### src/rtl/control_fsm.sv
// Multicycle MIPS main control: Moore FSM driving datapath enables/selects,
// plus a retired-instruction counter for debug.
module control_fsm #(
    parameter int unsigned CNT_W = 32
) (
    input  logic             clk,
    input  logic             rst_n,
    input  logic [5:0]       opcode,
    input  logic             zero,
    output logic             pc_w,
    output logic             pc_w_cond,
    output logic             i_or_d,
    output logic             mem_r,
    output logic             mem_w,
    output logic             ir_w,
    output logic             mem_to_reg,
    output logic             reg_dst,
    output logic             reg_w,
    output logic             alu_src_a,
    output logic [1:0]       alu_src_b,
    output logic [1:0]       alu_op,
    output logic [1:0]       pc_src,
    output logic             pc_w_en,
    output logic [3:0]       state,
    output logic             illegal_op,
    output logic [CNT_W-1:0] instr_count
);

    typedef enum logic [3:0] {
        FETCH     = 4'd0,
        DECODE    = 4'd1,
        MEM_ADDR  = 4'd2,
        MEM_READ  = 4'd3,
        MEM_WB    = 4'd4,
        MEM_WRITE = 4'd5,
        R_EXEC    = 4'd6,
        R_WB      = 4'd7,
        BRANCH    = 4'd8,
        JUMP      = 4'd9,
        ADDI_EXEC = 4'd10,
        ADDI_WB   = 4'd11
    } state_t;

    localparam logic [5:0] OP_RTYPE = 6'b000000;
    localparam logic [5:0] OP_LW    = 6'b100011;
    localparam logic [5:0] OP_SW    = 6'b101011;
    localparam logic [5:0] OP_BEQ   = 6'b000100;
    localparam logic [5:0] OP_J     = 6'b000010;
    localparam logic [5:0] OP_ADDI  = 6'b001000;

    typedef struct packed {
        logic       pc_w;
        logic       pc_w_cond;
        logic       i_or_d;
        logic       mem_r;
        logic       mem_w;
        logic       ir_w;
        logic       mem_to_reg;
        logic       reg_dst;
        logic       reg_w;
        logic       alu_src_a;
        logic [1:0] alu_src_b;
        logic [1:0] alu_op;
        logic [1:0] pc_src;
    } ctrl_t;

    state_t           state_q;
    state_t           state_d;
    ctrl_t            ctrl_q;
    logic [CNT_W-1:0] count_q;

    function automatic logic is_legal(input logic [5:0] op);
        return (op == OP_RTYPE) || (op == OP_LW) || (op == OP_SW) ||
               (op == OP_BEQ) || (op == OP_J) || (op == OP_ADDI);
    endfunction

    function automatic ctrl_t decode(input state_t s);
        ctrl_t c;
        c = '0;
        case (s)
            FETCH: begin
                c.mem_r = 1'b1; c.ir_w = 1'b1; c.alu_src_b = 2'b01; c.pc_w = 1'b1;
            end
            DECODE:    c.alu_src_b = 2'b11;
            MEM_ADDR:  begin c.alu_src_a = 1'b1; c.alu_src_b = 2'b10; end
            MEM_READ:  begin c.mem_r = 1'b1; c.i_or_d = 1'b1; end
            MEM_WB:    begin c.reg_w = 1'b1; c.mem_to_reg = 1'b1; end
            MEM_WRITE: begin c.mem_w = 1'b1; c.i_or_d = 1'b1; end
            R_EXEC:    begin c.alu_src_a = 1'b1; c.alu_op = 2'b10; end
            R_WB:      begin c.reg_w = 1'b1; c.reg_dst = 1'b1; end
            BRANCH: begin
                c.alu_src_a = 1'b1; c.alu_op = 2'b01; c.pc_w_cond = 1'b1; c.pc_src = 2'b01;
            end
            JUMP:      begin c.pc_w = 1'b1; c.pc_src = 2'b10; end
            ADDI_EXEC: begin c.alu_src_a = 1'b1; c.alu_src_b = 2'b10; end
            ADDI_WB:   c.reg_w = 1'b1;
            default:   c = '0;
        endcase
        return c;
    endfunction

    function automatic state_t next_of(input state_t s, input logic [5:0] op);
        case (s)
            FETCH: return DECODE;
            DECODE: begin
                case (op)
                    OP_LW, OP_SW: return MEM_ADDR;
                    OP_RTYPE:     return R_EXEC;
                    OP_BEQ:       return BRANCH;
                    OP_J:         return JUMP;
                    OP_ADDI:      return ADDI_EXEC;
                    default:      return FETCH;
                endcase
            end
            MEM_ADDR:  return (op == OP_SW) ? MEM_WRITE : MEM_READ;
            MEM_READ:  return MEM_WB;
            R_EXEC:    return R_WB;
            ADDI_EXEC: return ADDI_WB;
            default:   return FETCH;
        endcase
    endfunction

    function automatic logic retires(input state_t s);
        return (s == MEM_WB) || (s == MEM_WRITE) || (s == R_WB) ||
               (s == BRANCH) || (s == JUMP) || (s == ADDI_WB);
    endfunction

    always_comb begin
        state_d = next_of(state_q, opcode);
    end

    // Outputs are registered from the next-state decode, so ctrl_q always
    // equals the Moore decode of state_q without a combinational output path.
    always_ff @(posedge clk) begin
        if (!rst_n) begin
            state_q <= FETCH;
            ctrl_q  <= decode(FETCH);
            count_q <= '0;
        end else begin
            state_q <= state_d;
            ctrl_q  <= decode(state_d);
            if (retires(state_q)) begin
                count_q <= count_q + CNT_W'(1);
            end
        end
    end

    assign pc_w        = ctrl_q.pc_w;
    assign pc_w_cond   = ctrl_q.pc_w_cond;
    assign i_or_d      = ctrl_q.i_or_d;
    assign mem_r       = ctrl_q.mem_r;
    assign mem_w       = ctrl_q.mem_w;
    assign ir_w        = ctrl_q.ir_w;
    assign mem_to_reg  = ctrl_q.mem_to_reg;
    assign reg_dst     = ctrl_q.reg_dst;
    assign reg_w       = ctrl_q.reg_w;
    assign alu_src_a   = ctrl_q.alu_src_a;
    assign alu_src_b   = ctrl_q.alu_src_b;
    assign alu_op      = ctrl_q.alu_op;
    assign pc_src      = ctrl_q.pc_src;
    assign pc_w_en     = ctrl_q.pc_w | (ctrl_q.pc_w_cond & zero);
    assign state       = state_q;
    assign illegal_op  = (state_q == DECODE) && !is_legal(opcode);
    assign instr_count = count_q;

endmodule

### config.mk
export PLATFORM = ihp-sg13g2
export DESIGN_NAME = control_fsm
export DESIGN_NICKNAME = d
export VERILOG_FILES = /design/src/rtl/control_fsm.sv
export SDC_FILE = /design/constraint.sdc
export NUM_CORES = 1
export LEC_CHECK = 0
export ABC_CLOCK_PERIOD_IN_PS = 2700
export BUFFER_PORTS_ARGS = -buffer_cell sg13g2_buf_2
export CAP_MARGIN = 25
export CELL_PAD_IN_SITES_DETAIL_PLACEMENT = 1
export CELL_PAD_IN_SITES_GLOBAL_PLACEMENT = 2
export CORE_MARGIN = 20
export CORE_UTILIZATION = 40
export CTS_BUF_LIST = sg13g2_buf_4 sg13g2_buf_8
export DETAILED_ROUTE_END_ITERATION = 10
export GPL_ROUTABILITY_DRIVEN = 0
export GPL_TIMING_DRIVEN = 0
export PLACE_DENSITY_LB_ADDON = 0.2
export SETUP_SLACK_MARGIN = 0.02
export SKIP_CTS_REPAIR_TIMING = 1
export SLEW_MARGIN = 0
export SYNTH_ARGS = -nofsm -noshare
export SYNTH_HDL_FRONTEND = slang
export SYNTH_SLANG_ARGS = --single-unit
### constraint.sdc
create_clock -name clk -period 2.7 [get_ports clk]
set_input_delay 0.81 -clock clk [delete_from_list [all_inputs] [get_ports clk]]
set_output_delay 0.81 -clock clk [all_outputs]
set_load 0.01 [all_outputs]
## Word-level counts from Yosys, hierarchy flattened

Cells that the tools add are included.

- ROM bits: 0
- Memories: 0
- Input port bits: 9
- Memory bits (writable): 0
- Word-level logic and storage cells: 83
- Flip-flop bits (word level): 52
- Bits in latches: 0

- Reduce and logical (&&, ||, !) cells: 22
- Shift-type cells: 0
- Mux-type cells: 16
- $lt $le $gt $ge: 0
- Divide/modulo/power cells: 0
- Equality and inequality tests: 27
- Add/subtract/negate cells: 1
- Bitwise gates (word level): 2
- $mul: 0

Operators with widths:

| kind | count |
|---|---|
| adder 32 x 1 -> 32 bit (second input constant) | 1 |
| equality test 4 x 3 -> 1 bit (second input constant) | 8 |
| equality test 4 bit (second input constant) | 8 |
| case mux 4 bit (6 select lines) | 1 |
| case mux 4 bit (5 select lines) | 1 |
| equality test 4 x 2 -> 1 bit (second input constant) | 4 |
| equality test 6 bit (second input constant) | 2 |
| logical OR 1 bit | 10 |
| 2-to-1 mux 1 bit | 10 |
| OR reduction 2 bit | 5 |
| equality test 4 x 1 -> 1 bit (second input constant) | 2 |
| logical NOT 4 bit | 2 |
| case mux 2 bit (2 select lines) | 2 |
| equality test 6 x 2 -> 1 bit (second input constant) | 1 |
| equality test 6 x 3 -> 1 bit (second input constant) | 1 |
| equality test 6 x 4 -> 1 bit (second input constant) | 1 |
| logical NOT 6 bit | 1 |
| case mux 2 bit (3 select lines) | 1 |
| OR reduction 4 bit | 1 |
| 2-to-1 mux 3 bit | 1 |
| OR reduction 3 bit | 1 |
| AND 1 bit | 1 |
| logical AND 1 bit | 1 |
| logical NOT 1 bit | 1 |
| bitwise OR 1 bit | 1 |

## Logic depth before layout (Yosys ltp)

Gate-level depths: netlist (run 1).

- Depth in word-level cells: 8
- Depth in mapped cells: 7
- Gate-level depth less buffers: 5

## Least setup slack after synthesis (run 1)

Ideal clock, no wire load.

- Path type: input -> output
- Start: input opcode[1]
- End: output illegal_op
- Data required time: 1.890 ns
- Path slack: 0.592 ns
- Stages: 5
- Buffers on the path: 1
- Arrival time: 1.298 ns
- Path through: buf_1 -> a21oi_1 -> o21ai_1 -> o21ai_1 -> a21oi_1

- Cells in the longest elaborated chain, start to end: 8
- Elaborated cells between the ends (all ways): 13

Ends and longest elaborated chain:

| element | line | source |
|---|---|---|
| start, declared | 8 | `input logic [5:0] opcode,` |
| equality test 6 bit / logical NOT 6 bit (equally long branches) | 73 | `return (op == OP_RTYPE) \|\| (op == OP_LW) \|\| (op == OP_SW) \|\|` |
| logical OR 1 bit (3 in series) | 73 |  |
| logical OR 1 bit | 74 | `(op == OP_BEQ) \|\| (op == OP_J) \|\| (op == OP_ADDI);` |
| logical OR 1 bit * | 74 |  |
| logical NOT 1 bit * | 163 | `assign illegal_op = (state_q == DECODE) && !is_legal(opcode);` |
| logical AND 1 bit * | 163 |  |
| end, declared | 25 | `output logic illegal_op,` |

Every way passes the cells marked *; elsewhere a longest branch is shown, timed or not.

## Final worst setup path (run 1)

Ends and elaborated chain as after synthesis.

==> summary.txt, run 1 <==
Route
  – DRT antenna net count: 0
  – Via Count: 2202
  – Drt first pass iters: 4
  – Post-DR wirelength/cell: 24.04 um
  – # DRC: 0
  – Initial DRC count: 68
  – Via density: 5.345
  – Drt total wl: 9906 um

Clock tree
  – Clock tree buffer depth: 2
  – H-tree levels: 3
  – Num CTS Buffers: 9
  – Root Buffer Master: buf_4
  – Worst-path clk slew: 50 ps
  – Worst skew pair latency: 240 ps
  – Sinks on Clock Net: 52
  – TritonCTS clock tree: built

Yosys
  – Number of synthesized register bits: 52
  – Proportion of netlist area held by the largest area contributor: 0.5284
  – Synth top area cells: dfrbpq_1, nor2_1, xnor2_1
  – Multiplexer share of the synthesized area: 0
  – Synth warnings: 1
  – XOR/XNOR Fraction of Synth Area: 0.08130
  – Main combinational cell family by area after synthesis: simple AND/OR/NAND/NOR gates
  – Seq/Total Area, Yosys: 0.5284
  – Post-synthesis simple-gate area fraction: 0.2668
  – Post-synth design cell area: 4821 um^2
  – Compound-Gate Fraction of Synth Area: 0.07715
  – Mapped Cells: 278
  – Top FF cell, synth: dfrbpq_1
  – Synth unique cells: 30
  – Synth Area per Inst: 17.34 um^2
  – Synth area leader: dfrbpq_1

Worst hold path
  – Worst min path class: reg -> reg

STA
  – Unrepaired setup endpoints after global routing: no
  – Slew Limit Fails: 0
  – Final worst slack: 269.5 ps
  – Clk_skew: 8.421 ps
  – Pins over their fanout limit: 0
  – Setup Viol. Count Final: 0
  – Final hold slack: 319.9 ps
  – Slew @ Worst Pin: 394.4 ps
  – Min cycle time layout: 2431 ps
  – Period utilization: 0.9002
  – Rel. slew slack: 0.8427
  – Final Hold Fails: 0
  – Max frequency: 0.4114 GHz
  – TNS Setup: 0 ps

GRT
  – Largest net degree at the start of global routing: 9
  – First-pass GRT wire length: 15810 um
  – Number of global-route vias before repair: 2501
  – Initial antenna violation count: 0
  – GRT Overall Usage: 0.06311
  – Gr ovfl total: 0

Final layout
  – Largest register FFs: 32
  – Fraction of layout cells with a size suffix above 1: 0.1893
  – Most frequent cells in the layout: buf_2, dfrbpq_1, tiehi
  – Commonest non-fill, non-tap cell in the layout: buf_2
  – Post-route design area: 5962 um^2
  – Layout net count: 419
  – Final design utilization: 0.5147
  – Fillers: 818
  – Area growth from synthesis to layout: 23.67%
  – Antenna diodes: 0

Placement
  – Setup WS pre-CTS: 254.0 ps
  – Placed Area: 5810 um^2
  – HPWL Detailed: 7874 um
  – I/O Buffers: 61

Setup path
  – Critical path data required time: 1890 ps
  – CP Capture Type: output pin
  – CP max FO: 8
  – Crit path kind: in -> out
  – CP arrival: 1620 ps
  – Launching element type of the critical path: input pin

Floorplan
  – Core area: 11580 um^2
  – Die Ht: 149.8 um
  – Area of the die: 22430 um^2
  – Placement Rows: 28
  – Top-Level Pins: 63
  – Die X: 149.8 um
  – Effective utilization at floorplan: 0.4162
  – # Taps: 0

Power and ir drop
  – Worst vdd ir: 7.264 mV
  – Pleak: 334.1 nW
  – PD cells: 235.5 nW/um^2

Outcome
  – Outcome: completed

Run
  – Max-cap viol count: 0
## through the flow
stage,power (mW),instances
global placement,1.117,390
floorplan,1.094,329
finish,1.404,412
global route,1.451,412
detailed placement,1.120,399
CTS,1.418,412
## path summary, 6_finish.rpt
kind,start,to,slack (ps),depth (start not counted)
setup reg to reg,state[2],instr_count[31],960,8
hold reg to reg,instr_count[31],instr_count[31],320,2
setup / recovery,opcode[1],illegal_op,270,8
hold / removal,instr_count[31],instr_count[31],320,2
## logic make-up (layout without fill, tap and decap cells)
family	Yosys count	after routing
and+or+nand+nor	134	134
AOI/OAI and AO/OA	40	40
buffers and inverters	24	107
other	1	52
xor gates and xnor gates	27	27
DFF	52	52
## metal layers
| layer | routed length (um) | vias up | GRT usage |
|---|---|---|---|
| Metal3 | 4604 | 2 | 0.1029 |
| Metal2 | 5278 | 987 | 0.1556 |
| Metal1 | - | 1213 | - |
| Metal4 | 23 | 0 | 0 |
| Metal5 | 0 | - | 0 |
## cells in the mapped netlist (2+ instances only)
master / number
a21o_1: 2
a21oi_1: 18
and2_1: 9
and3_1: 2
and4_1: 10
buf_1: 10
dfrbpq_1: 52
inv_1: 11
nand2_1: 17
nand2b_1: 2
nand3_1: 13
nand3b_1: 7
nand4_1: 11
nor2_1: 35
nor3_1: 8
nor4_1: 5
o21ai_1: 19
or2_1: 3
or3_1: 6
or3_2: 3
xnor2_1: 16
xor2_1: 11
## worst max-delay path, cell delays in order
cell	delay, ps
buf_2	60
buf_1	100
buf_1	180
a21oi_1	110
o21ai_1	110
o21ai_1	60
a21oi_1	90
buf_2	100
## power breakdown
group          total [mW]  internal, mW  switching (mW)
sequential           1.05          1.04         0.00302
clock               0.298         0.128           0.171
combinational      0.0604        0.0198          0.0406
## cell type report
class,instances,area [um^2],area share
clock inverters,4,21.77,0.003652
clock buffers,9,130.6,0.02191
tie cells,52,377.4,0.06330
multi-input cells,201,2050,0.3439
flip-flops and latches,52,2547,0.4273
inverters,11,59.88,0.01004
plain buffers,13,156.0,0.02617
repair buffers,70,618.7,0.1038
Note: power is estimated with default switching activity, not from simulation.
==> run 2: changes to the inputs <==
--- a/config.mk
+++ b/config.mk
@@ -5,13 +5,13 @@
 export SDC_FILE = /design/constraint.sdc
 export NUM_CORES = 1
 export LEC_CHECK = 0
-export ABC_CLOCK_PERIOD_IN_PS = 2700
+export ABC_CLOCK_PERIOD_IN_PS = 2500
 export BUFFER_PORTS_ARGS = -buffer_cell sg13g2_buf_2
 export CAP_MARGIN = 25
 export CELL_PAD_IN_SITES_DETAIL_PLACEMENT = 1
 export CELL_PAD_IN_SITES_GLOBAL_PLACEMENT = 2
 export CORE_MARGIN = 20
-export CORE_UTILIZATION = 40
+export CORE_UTILIZATION = 37
 export CTS_BUF_LIST = sg13g2_buf_4 sg13g2_buf_8
 export DETAILED_ROUTE_END_ITERATION = 10
 export GPL_ROUTABILITY_DRIVEN = 0
==> constraint.sdc (replaced) <==
create_clock -name clk -period 2.5 [get_ports clk]
set_input_delay 0.75 -clock clk [delete_from_list [all_inputs] [get_ports clk]]
set_output_delay 0.75 -clock clk [all_outputs]
set_load 0.01 [all_outputs]
==> summary.txt, run 2 (synthesis gave the netlist of run 1 again) <==
Power and ir drop
  – Clock share of power: 0.216
  – Worst vdd ir: 2.200 mV
  – Design Power: 1.523 mW
  – Sw Ratio: 0.1563
  – Pint: 1.285 mW
  – Power share of the sequential group: 0.741
  – Switch Pwr: 238.0 uW
  – Combinational share of power: 0.043
  – PD cells: 255.4 nW/um^2
  – Pleak: 391.1 nW

Final layout
  – Most frequent cells in the layout: buf_2, dfrbpq_1, tiehi
  – Largest register FFs: 32
  – Final design utilization: 0.4781
  – Post-route design area: 5962 um^2
  – Footprint of the multi-input gates: 2050 um^2
  – Layout net count: 419
  – FF/Latch Area: 2547 um^2
  – Commonest non-fill, non-tap cell in the layout: buf_2
  – Fraction of layout cells with a size suffix above 1: 0.1893
  – Area growth from synthesis to layout: 23.67%
  – Fillers: 876
  – Antenna diodes: 0

Route
  – DRT antenna net count: 0
  – Via density: 5.466
  – Drt total wl: 10210 um
  – Initial DRC count: 80
  – # DRC: 0
  – Post-DR wirelength/cell: 24.79 um
  – Drt first pass iters: 4
  – Via Count: 2252

GRT
  – Initial antenna violation count: 0
  – Number of global-route vias before repair: 2488
  – Gr ovfl total: 0
  – Largest net degree at the start of global routing: 9
  – First-pass GRT wire length: 16320 um
  – GRT Overall Usage: 0.06142

Outcome
  – Outcome: completed

STA
  – Pins over their fanout limit: 0
  – Max frequency: 0.4281 GHz
  – Rel. slew slack: 0.8512
  – Unrepaired setup endpoints after global routing: no
  – Final hold slack: 323.7 ps
  – Slew @ Worst Pin: 373.0 ps
  – Final Hold Fails: 0
  – Slew Limit Fails: 0
  – TNS Setup: 0 ps
  – Setup Viol. Count Final: 0
  – Clk_skew: 7.896 ps
  – Min cycle time layout: 2336 ps
  – Period utilization: 0.9343

Setup path
  – CP arrival: 1590 ps
  – Launching element type of the critical path: input pin
  – Crit path kind: in -> out
  – Critical path data required time: 1750 ps
  – CP Capture Type: output pin
  – CP max FO: 8

Worst hold path
  – Worst min path class: reg -> reg

Clock tree
  – H-tree levels: 3
  – Num CTS Buffers: 9
  – Clock tree buffer depth: 2
  – Root Buffer Master: buf_4
  – Worst skew pair latency: 240 ps
  – TritonCTS clock tree: built
  – Worst-path clk slew: 50 ps
  – Sinks on Clock Net: 52

Floorplan
  – # Taps: 0
  – Die X: 154.1 um
  – Die Ht: 154.1 um
  – Core area: 12470 um^2
  – Area of the die: 23760 um^2
  – Placement Rows: 29
  – Top-Level Pins: 63
  – Effective utilization at floorplan: 0.3866

Placement
  – I/O Buffers: 61
  – HPWL Detailed: 8084 um
  – Placed Area: 5810 um^2

Run
  – Max-cap viol count: 0
-- run 2: critical path: stages --
cell,delay (ps)
buf_2,60
buf_1,100
buf_1,190
a21oi_1,110
o21ai_1,120
o21ai_1,70
a21oi_1,80
buf_2,100
-- run 2: power by group through the flow --
stage	logic [mW]	clock network [mW]	registers, mW
finish	0.0650	0.329	1.13
global route	0.0752	0.376	1.13
CTS	0.0649	0.345	1.13
detailed placement	0.0648	0	1.15
global placement	0.0608	0	1.15
floorplan	0.0346	0	1.15
-- run 2: path summary, 6_finish.rpt --
check / end / depth (start not counted) / from / slack [ps]
max: illegal_op / 8 / opcode[1] / 160
min: instr_count[31] / 2 / instr_count[31] / 320
min reg2reg: instr_count[31] / 2 / instr_count[31] / 320
max reg2reg: instr_count[31] / 8 / state[2] / 740
-- run 2: per-layer routing --
layer	wire, um	GRT usage	part of all wire
Metal4	65	0.0005808	0.0064
Metal2	5442	0.1526	0.53
Metal5	0	0	0
Metal3	4704	0.09897	0.46
-- run 2: per-stage QoR --
| stage | std cells | setup slack [ps] |
|---|---|---|
| floorplan | 329 | 511.6 |
| finish | 412 | 164.2 |
| global route | 412 | 73.60 |
| CTS | 412 | 178.2 |
| detailed placement | 399 | 179.9 |
| global placement | 390 | 289.5 |
-- run 2: final cells by class --
cell class | instances | share of cell area
Clock buffer | 9 | 0.02191
Multi-Input combinational cell | 201 | 0.3439
Clock inverter | 4 | 0.003652
Tie cell | 52 | 0.06330
Buffer | 13 | 0.02617
Timing Repair Buffer | 70 | 0.1038
Inverter | 11 | 0.01004
Sequential cell | 52 | 0.4273
==> run 3: changes to the inputs <==
--- a/config.mk
+++ b/config.mk
@@ -16,7 +16,7 @@
 export DETAILED_ROUTE_END_ITERATION = 10
 export GPL_ROUTABILITY_DRIVEN = 0
 export GPL_TIMING_DRIVEN = 0
-export PLACE_DENSITY_LB_ADDON = 0.2
+export PLACE_DENSITY_LB_ADDON = 0.1
 export SETUP_SLACK_MARGIN = 0.02
 export SKIP_CTS_REPAIR_TIMING = 1
 export SLEW_MARGIN = 0
==> summary.txt, run 3 (synthesis gave the netlist of run 1 again) <==
Clock tree
  – H-tree levels: 3
  – TritonCTS clock tree: built
  – Root Buffer Master: buf_4
  – Sinks on Clock Net: 52
  – Clock tree buffer depth: 2
  – Worst-path clk slew: 50 ps
  – Worst skew pair latency: 240 ps
  – Num CTS Buffers: 9

Final layout
  – Antenna diodes: 0
  – Layout net count: 419
  – Fraction of layout cells with a size suffix above 1: 0.1893
  – Area growth from synthesis to layout: 23.67%
  – Largest register FFs: 32
  – Most frequent cells in the layout: buf_2, dfrbpq_1, tiehi
  – Fillers: 885
  – Cell Count, Final, Fillers Out: 412
  – Commonest non-fill, non-tap cell in the layout: buf_2

Route
  – Initial DRC count: 85
  – # DRC: 0
  – Via density: 5.328
  – Via Count: 2195
  – Post-DR wirelength/cell: 24.50 um
  – Drt total wl: 10090 um
  – DRT antenna net count: 0
  – Drt first pass iters: 4

Floorplan
  – Die Ht: 154.1 um
  – Top-Level Pins: 63
  – Core area: 12470 um^2
  – Placement Rows: 29
  – Die X: 154.1 um
  – # Taps: 0
  – Effective utilization at floorplan: 0.3866
  – Area of the die: 23760 um^2

Power and ir drop
  – Worst vdd ir: 2.338 mV
  – Pleak: 392.7 nW
  – PD cells: 253.7 nW/um^2

Setup path
  – Critical Path Sink: illegal_op
  – R2R cell count: 8
  – R2R setup slack: 790 ps
  – Reg2reg end: instr_count[31]
  – Crit path kind: in -> out
  – RR Startpoint: state[2]
  – CP max FO: 8
  – CP Capture Type: output pin
  – Critical path data required time: 1750 ps
  – Launching element type of the critical path: input pin
  – Worst setup path start: opcode[1]
  – CP arrival: 1570 ps

STA
  – Clk_skew: 8.538 ps
  – TNS Setup: 0 ps
  – Slew Limit Fails: 0
  – Unrepaired setup endpoints after global routing: no
  – Setup Viol. Count Final: 0
  – Final Hold Fails: 0
  – Slew @ Worst Pin: 391.7 ps
  – Min cycle time layout: 2323 ps
  – Period utilization: 0.9293
  – Pins over their fanout limit: 0
  – Rel. slew slack: 0.8438
  – Max frequency: 0.4304 GHz

Placement
  – Post-placement cell count: 399
  – I/O Buffers: 61
  – HPWL Detailed: 8125 um

GRT
  – GRT Overall Usage: 0.05962
  – First-pass GRT wire length: 16030 um
  – Initial antenna violation count: 0
  – Gr ovfl total: 0
  – Number of global-route vias before repair: 2411
  – Largest net degree at the start of global routing: 9

Run
  – Max-cap viol count: 0

Outcome
  – Outcome: completed

Worst hold path
  – Worst min path class: reg -> reg
run 3: cell counts in the layout (fill, tap and decap cells not counted):
Identical to the previous run, type by type.
run 3: worst min-delay path by stage:
stage                     cells past startpoint              end  slack (ps)       startpoint
after floorplan                               2  instr_count[31]         320  instr_count[31]
after global placement                        2  instr_count[31]         300  instr_count[31]
after detailed placement                      2  instr_count[31]         320  instr_count[31]
after CTS                                     2  instr_count[31]         330  instr_count[31]
after global routing                          2  instr_count[31]         350  instr_count[31]
final                                         2  instr_count[31]         320  instr_count[31]
run 3: critical path, cell delays in order:
cell and delay, ps:
buf_2 60, buf_1 100, buf_1 200, a21oi_1 100, o21ai_1 110, o21ai_1 60, a21oi_1 90, buf_2 100
run 3: per-stage QoR:
| step | hold WS [ps] | cell area [um^2] | power (mW) | setup slack [ps] | util |
|---|---|---|---|---|---|
| floorplan | 315.7 | 5191 | 1.181 | 511.6 | - |
| global placement | 301.2 | 5744 | 1.206 | 283.3 | 0.4606 |
| detailed placement | 316.7 | 5810 | 1.211 | 181.9 | 0.4659 |
| CTS | 330.6 | 5962 | 1.527 | 180.9 | 0.4781 |
| global route | 353.9 | 5962 | 1.565 | 65.72 | 0.4781 |
| finish | 325.0 | 5962 | 1.512 | 176.7 | 0.4781 |
run 3: final cells by class:
type | instances | area, um^2 | share of cell area
inverters | 11 | 59.88 | 0.01004
repair buffers | 70 | 618.7 | 0.1038
tie cells | 52 | 377.4 | 0.06330
flip-flops and latches | 52 | 2547 | 0.4273
clock inverters | 4 | 21.77 | 0.003652
plain buffers | 13 | 156.0 | 0.02617
multi-input cells | 201 | 2050 | 0.3439
clock buffers | 9 | 130.6 | 0.02191
run 3: layer usage:
metal	GRT usage	routed length (um)	part of all wire	vias to the layer above
Metal1	-	-	-	1221
Metal2	0.1423	5269	0.52	968
Metal3	0.1009	4809	0.48	6
Metal4	0	15	0.0015	0
Metal5	0	0	0	-
run 3: report_power, final:
part	switching, mW	internal [mW]	total [mW]
Combinational	0.0437	0.0214	0.0651
Sequential	0.00324	1.13	1.13
Clock	0.180	0.138	0.318
